File: config.mk
export PLATFORM = asap7
export DESIGN_NAME = mu0_mux_arb
export DESIGN_NICKNAME = d
export VERILOG_FILES = /design/src/rtl/mu0_mux_arb.sv
export SDC_FILE = /design/constraint.sdc
export NUM_CORES = 1
export LEC_CHECK = 0
export ABC_AREA = 1
export BUFFER_PORTS_ARGS = -buffer_cell BUFx2_ASAP7_75t_R
export CORE_MARGIN = 1
export CORE_UTILIZATION = 48
export CORNER = TC
export CTS_BUF_LIST = BUFx4_ASAP7_75t_R BUFx8_ASAP7_75t_R
export DETAILED_ROUTE_END_ITERATION = 10
export PLACE_DENSITY = 0.81
export SETUP_SLACK_MARGIN = 50.0
export SKIP_LAST_GASP = 1
export SYNTH_ARGS = -nofsm -noshare
export SYNTH_HDL_FRONTEND = slang
export SYNTH_SLANG_ARGS = --single-unit
File: constraint.sdc
# times in ps, capacitances in fF
create_clock -name clk -period 300 [get_ports clk]
set_input_delay 30 -clock clk [delete_from_list [all_inputs] [get_ports clk]]
set_output_delay 30 -clock clk [all_outputs]
set_load 10 [all_outputs]
File: src/rtl/mu0_mux_arb.sv
// N-channel registered multiplexer with arbitration and a one-entry valid/ready output stage.
// Define MU0_MUX_ARB_RR_EN for round-robin arbitration; otherwise the lowest requesting index wins.
module mu0_mux_arb #(
  parameter int unsigned WIDTH    = 12,
  parameter int unsigned CHANNELS = 4,
  parameter int unsigned SELW     = 2
) (
  input  logic                        clk,
  input  logic                        reset,
  input  logic [CHANNELS-1:0]         req,
  input  logic [CHANNELS*WIDTH-1:0]   data,
  output logic [CHANNELS-1:0]         ack,
  output logic                        out_valid,
  output logic [WIDTH-1:0]            out_data,
  output logic [SELW-1:0]             out_sel,
  input  logic                        out_ready
);

  typedef enum logic {EMPTY, FULL} state_e;

  state_e            state_q, state_d;
  logic [WIDTH-1:0]  data_q, data_d;
  logic [SELW-1:0]   sel_q, sel_d;
  logic [SELW-1:0]   ptr_q, ptr_d;

  logic [WIDTH-1:0]  chan_data [CHANNELS];
  logic              load;
  logic              any_req;
  logic              found;
  logic [SELW-1:0]   cand;
  logic [SELW-1:0]   win;

  for (genvar g = 0; g < CHANNELS; g++) begin : g_unpack
    assign chan_data[g] = data[g*WIDTH +: WIDTH];
  end

  // Capture enable and winner selection.
  always_comb begin
    load    = (state_q == EMPTY) || out_ready;
    any_req = |req;
    found   = 1'b0;
    cand    = '0;
    win     = '0;
`ifdef MU0_MUX_ARB_RR_EN
    for (int unsigned k = 1; k <= CHANNELS; k++) begin
      cand = SELW'((32'(ptr_q) + k) % CHANNELS);
      if (!found && req[cand]) begin
        found = 1'b1;
        win   = cand;
      end
    end
`else
    for (int unsigned k = 0; k < CHANNELS; k++) begin
      cand = SELW'(k);
      if (!found && req[cand]) begin
        found = 1'b1;
        win   = cand;
      end
    end
`endif
  end

  always_ff @(posedge clk) begin
    if (reset) begin
      state_q <= EMPTY;
      data_q  <= '0;
      sel_q   <= '0;
      ptr_q   <= SELW'(CHANNELS - 1);
    end else begin
      state_q <= state_d;
      data_q  <= data_d;
      sel_q   <= sel_d;
      ptr_q   <= ptr_d;
    end
  end

  always_comb begin
    state_d = state_q;
    data_d  = data_q;
    sel_d   = sel_q;
    ptr_d   = ptr_q;
    if (load) begin
      if (any_req) begin
        state_d = FULL;
        data_d  = chan_data[win];
        sel_d   = win;
        ptr_d   = win;
      end else begin
        state_d = EMPTY;
      end
    end
  end

  always_comb begin
    ack = '0;
    if (!reset && load && any_req) begin
      ack[win] = 1'b1;
    end
    out_valid = (state_q == FULL);
    out_data  = data_q;
    out_sel   = sel_q;
  end

endmodule
Word-level counts from Yosys, hierarchy flattened
Cells that the tools add are included.

Magnitude comparators: 3. Mux-type cells: 13. Reductions and logical operators: 13. Bitwise logic cells: 2.

Operators with widths (number): binary-select mux 12 bit (select 2 bit) (1); 2-to-1 mux 12 bit (2); logical AND 1 bit (6); 2-to-1 mux 1 bit (6); zero test 1 bit (4); 2-to-1 mux 2 bit (2); 2-to-1 mux 4 bit (1); OR reduction 4 bit (1); greater-or-equal comparator 3 bit, second input constant (1); < comparator 2 x 3 -> 1 bit, second input constant (1); inverter 2 -> 3 bit (1); demux 1 bit (select 2 bit) (1); greater-or-equal comparator 2 x 1 -> 1 bit, second input constant (1); AND reduction 2 bit (1); logical OR 1 bit (1); inverter 1 bit (1).

Flip-flop bits (word level): 15. Word-level logic and storage cells: 34.

Depth between registers and ports, before layout
Gate-level depths: netlist (run 1).

Word-level depth: 15. Depth in mapped cells: 9. Depth with buffers taken out: 8.

Least setup slack after synthesis (run 1)
OpenSTA, ideal clock, no wires.

Path type: flip-flop to flip-flop. Start: register state_q, in the netlist out_valid. End: register data_q[0], in the netlist out_data[0]. Data required time: 278.9 ps. Library setup time: 21.1 ps. Arrival: 203.6 ps. Path slack: 75.3 ps. Cell stages (with the launch flop): 7. Path buffers: 1. Cell sequence: DFFHQNx1 NOR2x1 AOI21x1 INVx1 BUFx2 AO21x1 AOI21x1.

Cells in the longest elaborated chain, start to end: 3.

RTL lines: start: declaration (RTL line 21) `state_e state_q, state_d;`; start signal: assignment (RTL line 70) `state_q <= state_d;`; inverter 1 bit (RTL line 39) `load = (state_q == EMPTY) || out_ready;`; logical OR 1 bit (RTL line 39); AND reduction 2 bit (no line); end signal: assignment (RTL line 71) `data_q <= data_d;`; end: declaration (RTL line 22) `logic [WIDTH-1:0] data_q, data_d;`.

No other way between the ends. A chain may end at the register's enable or synchronous reset.

Worst setup path in the final report (run 1)
Start: register state_q, in the netlist out_valid. End: output port ack[2].

Cells in the longest elaborated chain, start to end: 5.

RTL lines: inverter 1 bit (RTL line 39); logical OR 1 bit (RTL line 39); logical AND 1 bit (2 in a row) (RTL line 96) `if (!reset && load && any_req) begin`; 2-to-1 mux 4 bit (RTL line 96); end: declaration (RTL line 12) `output logic [CHANNELS-1:0] ack,`.

No other way between the ends.

==> summary.md, run 1 <==
| Metric | Value |
|---|---|
| M2 WL | 134 um |
| Max Fclk | slightly above 4000 MHz |
| HPWL reported at the end of detailed placement | 337 um |
| M3 Usage GRT | 13.8% |
| Hold Fails Final Rpt | 0 |
| Post-Synthesis Cells | 172 |
| Critical-path cell list | NOR2x1, NOR2x1, AND3x1, BUFx4f |
| HP Class | input pin to flip-flop |
| PortBufs | 73 |
| 1st-iter DRT viols | 22 |
| Synth warnings | 1 |
| Grt total ovfl | 0 |
| HP Start | data[7] |
| Hold endpoint | out_data[7] |
| Fin crit period | 243 ps |
| Slowest cell on crit path | DFFHQNx1 |
| Outcome | completed |
| CP arrival | 213 ps |
| DRC | 0 |
| Endpoint class of the critical path | output port |
| Initial core utilization | 50.8% |
| CP Class | flip-flop to output port |
| WL M3 | between 150 and 200 um |
| Fin nets | 302 |
| Skew-Pair Late Insertion Delay | around 49 ps |
| Synthesized area per cell | 0.108 um2 |
| Sink Count | 15 |
| Family with the most delay on the worst path | simple AND/OR/NAND/NOR gates |
| Final Util | a little over two thirds |
| Cell mode on critical path | NOR2x1 |
| Vias in the first global route | 1652 |
| Worst-path fanout max | 5 |
| Worst Path Buf+Inv | 1 |
| Setup TNS | 0 ps |
| Clock share of power | a little over 20% |
| Setup WS pre-CTS | ~74 ps |
| TritonCTS Buffers | 3 |
| Die width | 8.22 um |
| Rows | 22 |
| Register area share after synthesis | about a quarter |
| Non-Filler Instances | 290 |
| Cell Int Power | 0.123 mW |
| Lkg Pwr | about 20 nW |
| Syn Nets | 227 |
| Hold Path Depth | 5 |
| Setup ws final | 57.1 ps |
| Worst setup path startpoint | out_valid |
| CTS tree | done |
| FF-to-FF setup slack | approximately 81 ps |
| Yosys cell types | 17 |
| I/O pins | 74 |
| First-pass GRT wire length | between 600 and 700 um |
| PD cells | 8060 nW/um2 |
| MaxCap Viol Count | 0 |
| CTS H-tree depth | 1 |
| Tot Pwr | approximately 0.2 mW |
| Hold Slack | around 20 ps |
| Antenna Violating Nets Remaining | 0 |
| Critical path startpoint category | flip-flop |
| CP required | 270 ps |
| Routed WL per cell | ~1.4 um |
| Final Cycle Share | 81.0% |
| Die height | 8.22 um |
| Slew Viols, Final | 0 |
| Psw | 0.0819 mW |
| WL M4 | 40 um |
| Cell Area, Synth | 18.6 um2 |
| Drt pass-1 iters | 2 |
| Via count | 1600 |
| Critical R2R Launch | out_valid |
| Gr usage total | 7.66% |
| Peak VDD IR | around 2.6 mV |
| Hold_buf cts | 0 |
| Comb power frac | between 40% and 50% |
| Worst reg2reg endpoint | out_sel[0] |
| Yosys reg bits | 15 |
| Switching portion of total power | 40.0% |
| M2 Usage GRT | between 10% and 20% |
| Unrepaired setup endpoints after global routing | false |
| Setup violations, final | 0 |
| Critical Path Max Stage Delay | 58 ps |
| R2R depth | 6 |
| Area post-placement | between 20 and 25 um2 |
| Clk root buf | BUFx4 |
| Placed Cells | ~280 |
| Design Area, Final | 25.4 um2 |
| Die footprint | 67.6 um2 |
| M4 usage | ~2.7% |
| Area delta synth->final | 36.8% |
| Reg power frac | 34.0% |
| Core ar. | 36.6 um2 |
| CTS max path bufs | 2 |
| Final clock skew | between 1.5 and 2 ps |
| Largest net degree at the start of global routing | 26 |
| DR vias/cell | approximately 5.5 |
| Routability cong. | 0.480 |
| CTS clk-pin slew, worst paths | 18 ps |
| Layout cell share with drive strength beyond 1 | 36.6% |
| Antenna Cells | 0 |
| WL final | 395 um |
| Worst slew margin | 71.8% |
| Slew @ Worst Pin | 90.2 ps |
| Gr busiest metal | M2 |
worst max-delay path by stage:
stage                  end  slack (ps)  cells past startpoint
3_5_place_dp   out_data[3]          74                      9
3_3_place_gp   out_data[0]          76                      9
4_1_cts             ack[2]          57                      4
2_1_floorplan  out_data[0]          75                      6
5_1_grt             ack[2]          50                      4
6_report            ack[2]          57                      4
cell families after synthesis:
kind of cell    share of synthesized area (%)
compound gates                           33.1
flops                                    23.5
buf+inv                                  10.0
simple gates                             33.3
power groups by stage:
stage,Combinational [mW],Clock (mW),Sequential (mW)
6_report,0.0935,0.0416,0.0696
3_3_place_gp,0.0926,0,0.0717
2_1_floorplan,0.0685,0,0.0713
4_1_cts,0.0941,0.0418,0.0697
3_5_place_dp,0.0930,0,0.0717
5_1_grt,0.0978,0.0437,0.0699
state kept, by name (all words and copies together) (netlist names):
| register | flops |
|---|---|
| out_valid | 1 |
| out_data | 12 |
| out_sel | 2 |
layout by cell type, fill, tap and decap left out, drive strengths merged:
master / count
BUF: 83
NAND2: 60
AOI21: 38
INV: 22
DFFHQN: 15
AO21: 12
NOR2: 6
AND3: 3
OA21: 3
OAI21: 2
AND2: 1
AO22: 1
metal layers:
layer  vias to the layer above  part of all wire, %
M2                         755                   34
M1                         692                    -
M4                          51                   10
M7                           -                    0
M5                           0                   12
M3                         102                   44
M6                           0                    0
layout make-up:
| class | count | area [um2] |
|---|---|---|
| Sequential cell | 15 | 4.37 |
| Inverter | 22 | 0.991 |
| Timing Repair Buffer | 79 | 6.02 |
| Clock buffer | 4 | 0.408 |
| Tap cell | 44 | 1.28 |
| Fill cell | 234 | 11.2 |
| Multi-Input combinational cell | 126 | 12.3 |
worst register-to-register path: stages, from the launching register on:
cell	delay [ps]
DFFHQNx1	58
NOR2x1	19
BUFx3	23
AOI21x1	15
BUFx3	39
OA21x2	34
OA21x2	21
repair_timing:
| action | 4_1_cts | 5_1_grt |
|---|---|---|
| setup buffers | 2 | 0 |
| setup endpoints to repair | 4 | 2 |
| gates resized for setup | 4 | 2 |
| pin swaps | 1 | 0 |
| cloned | 0 | 0 |
synth_stat cells (all sizes together):
library cell  count  area share, %
AND3              3            1.4
NOR2              6            3.1
INV              22            5.3
AND2              1           0.47
DFFHQN           15             24
AOI21            38             24
OAI21             2            1.3
BUF               9            4.7
AO22              1           0.71
NAND2            60             28
OA21              3            1.6
AO21             12            5.7
No activity file was read; power rests on OpenSTA's default activity.
==> inputs of run 2 (changes only) <==
clock period = 230 ps   (was 300 ps; I/O delays follow)
==> summary.md, run 2 (same netlist as run 1, synthesis figures left out) <==
| Metric | Value |
|---|---|
| Hold Slack | 13.5 ps (-6.45 ps) |
| Grt total ovfl | 0 (unchanged) |
| Fin crit period | roughly 230 ps |
| WL M4 | 42 um (+5.0%) |
| Endpoint class of the critical path | output port |
| CTS max path bufs | 2 (unchanged) |
| DRC | 0 (unchanged) |
| CP required | 207 ps (-63 ps) |
| Vias in the first global route | 1760 (+6.5%) |
| Clk root buf | BUFx4 |
| PortBufs | 73 (unchanged) |
| Drt pass-1 iters | 2 (unchanged) |
| Worst slew margin | 77.0% (+5.2 points) |
| Hold Fails Final Rpt | 0 (unchanged) |
| Final Cycle Share | 100% |
| Final clock skew | 1.64 ps (-0.181 ps) |
| WL M3 | 183 um (+6.4%) |
| Setup violations, final | 3 (+3) |
| Slew @ Worst Pin | 73.5 ps (-16.6 ps) |
| Layout cell share with drive strength beyond 1 | 42.1% (+5.5 points) |
| Critical path startpoint category | flip-flop |
| 1st-iter DRT viols | 36 (+64%) |
| M2 WL | 151 um (+13%) |
| CTS H-tree depth | 1 (unchanged) |
| Area delta synth->final | 44.9% |
| Initial core utilization | 50.8% (unchanged) |
| CP Class | flip-flop to output port |
| Via count | 1659 (+3.7%) |
| CP arrival | 208 ps (-5 ps) |
| Die footprint | 67.6 um2 (unchanged) |
| Gr busiest metal | M2 |
| HP Class | input pin to flip-flop |
| First-pass GRT wire length | 715 um (+6.7%) |
| Final Util | 73.6% (+4.1 points) |
| Commonest non-fill, non-tap cell in the layout | BUFx2 |
| Skew-Pair Late Insertion Delay | 49 ps (about the same) |
| Unrepaired setup endpoints after global routing | true |
| MaxCap Viol Count | 0 (unchanged) |
| Rows | 22 (unchanged) |
| Max Fclk | 4330 MHz |
| WL final | 429 um (+8.6%) |
| Tot Pwr | 0.280 mW (+37%) |
| Commonest cells after routing, fill and taps aside | 57 x BUFx2, 56 x NAND2x1, 38 x AOI21x1 |
| Routed WL per cell | 1.45 um (+6.4%) |
| Antenna Violating Nets Remaining | 0 (unchanged) |
| DR vias/cell | 5.60 (+1.6%) |
| Antenna Cells | 0 (unchanged) |
| Fin nets | 308 (+2.0%) |
| Setup ws final | -0.763 ps (-57.9 ps) |
| M4 usage | 3.32% (+0.61 points) |
| CTS tree | done |
| Core ar. | 36.6 um2 (unchanged) |
| Outcome | finished, violations left |
| I/O pins | 74 (unchanged) |
| Largest register FFs | 12 (unchanged) |
| CTS clk-pin slew, worst paths | 18 ps (about the same) |
| Gr usage total | 8.23% (+0.57 points) |
| PD cells | 10400 nW/um2 (+29%) |
| TritonCTS Buffers | 3 (unchanged) |
| Hold_buf cts | 0 (unchanged) |
| M3 Usage GRT | 14.3% (+0.43 points) |
| Peak VDD IR | 4.13 mV (+56%) |
| Die width | 8.22 um (unchanged) |
| HPWL reported at the end of detailed placement | 352 um (+4.5%) |
| M2 Usage GRT | 16.9% (+1.3 points) |
| Routability cong. | 0.491 (+2.3%) |
| Worst-path fanout max | 5 (unchanged) |
| Lkg Pwr | 22.6 nW (+15%) |
| Die height | 8.22 um (unchanged) |
| Slew Viols, Final | 0 (unchanged) |
| Filler cell count | 213 (-9.0%) |
| Largest net degree at the start of global routing | 26 (unchanged) |
| Failing checks | setup timing |
| Sink Count | 15 (unchanged) |
run 2: cell count changes in the layout (fill, tap and decap cells not counted), moves of 4 or more:
cell and delta:
BUFx2 -12, NAND2x1 -4, NAND2x2 +4, BUFx6f +8, BUFx3 +11
run 2: worst paths after layout:
path	slack (ps)	end	start	depth (start not counted)
worst max-delay path	-0.8	ack[3]	out_valid	4
worst min-delay path	13	out_data[10]	data[10]	5
worst max register to register	8	out_data[0]	out_valid	8
worst min register to register	67	out_data[8]	out_data[8]	2
run 2: report_power, final:
part / total (mW) / internal, mW / leakage [nW] / switching (mW)
Clock: 0.0553 / 0.0312 / 0.477 / 0.0241
Combinational: 0.134 / 0.0500 / 18.7 / 0.0835
Sequential: 0.0909 / 0.0867 / 3.41 / 0.00415
Total: 0.280 / 0.168 / 22.6 / 0.112
run 2: repair_timing:
item,4_1_cts,5_1_grt
gates resized for setup,20,11
gates cloned,1,0
setup buffers,5,1
setup endpoints to repair,20,29
pin swaps,12,4
run 2: worst max-delay path, cell delays in order, from the launching register on:
cell and delay (ps):
DFFHQNx1 58, NOR2x1 19, NOR2x1 23, AND3x2 33
BUFx6f 23
run 2: layer usage:
layer  up-vias  share of wire [%]
M6           0                  0
M4          49                9.8
M1         704                  -
M3         109                 43
M7           -                  0
M2         797                 35
M5           0                 12
run 2: layout make-up:
cell class | instances | area [um2] | area share (%)
tap | 44 | 1.28 | 4.77
sequential | 15 | 4.37 | 16.3
inverter | 22 | 1.08 | 4.01
clock buffer | 4 | 0.408 | 1.52
timing repair buffer | 84 | 7.04 | 26.2
timing repair inverter | 1 | 0.0583 | 0.217
multi-input combinational | 126 | 12.7 | 47.1
run 2: through the flow:
step | setup TNS [ps] | instance area [um2] | std cells | setup slack (ps)
finish | -1.33 | 26.9 | 296 | -0.763
global route | -17.9 | 26.9 | 296 | -6.40
CTS | -9.39 | 26.6 | 295 | -3.87
detailed placement | 0 | 25.2 | 285 | 16.8
global placement | 0 | 25.2 | 285 | 17.9
floorplan | 0 | 19.1 | 172 | 23.8
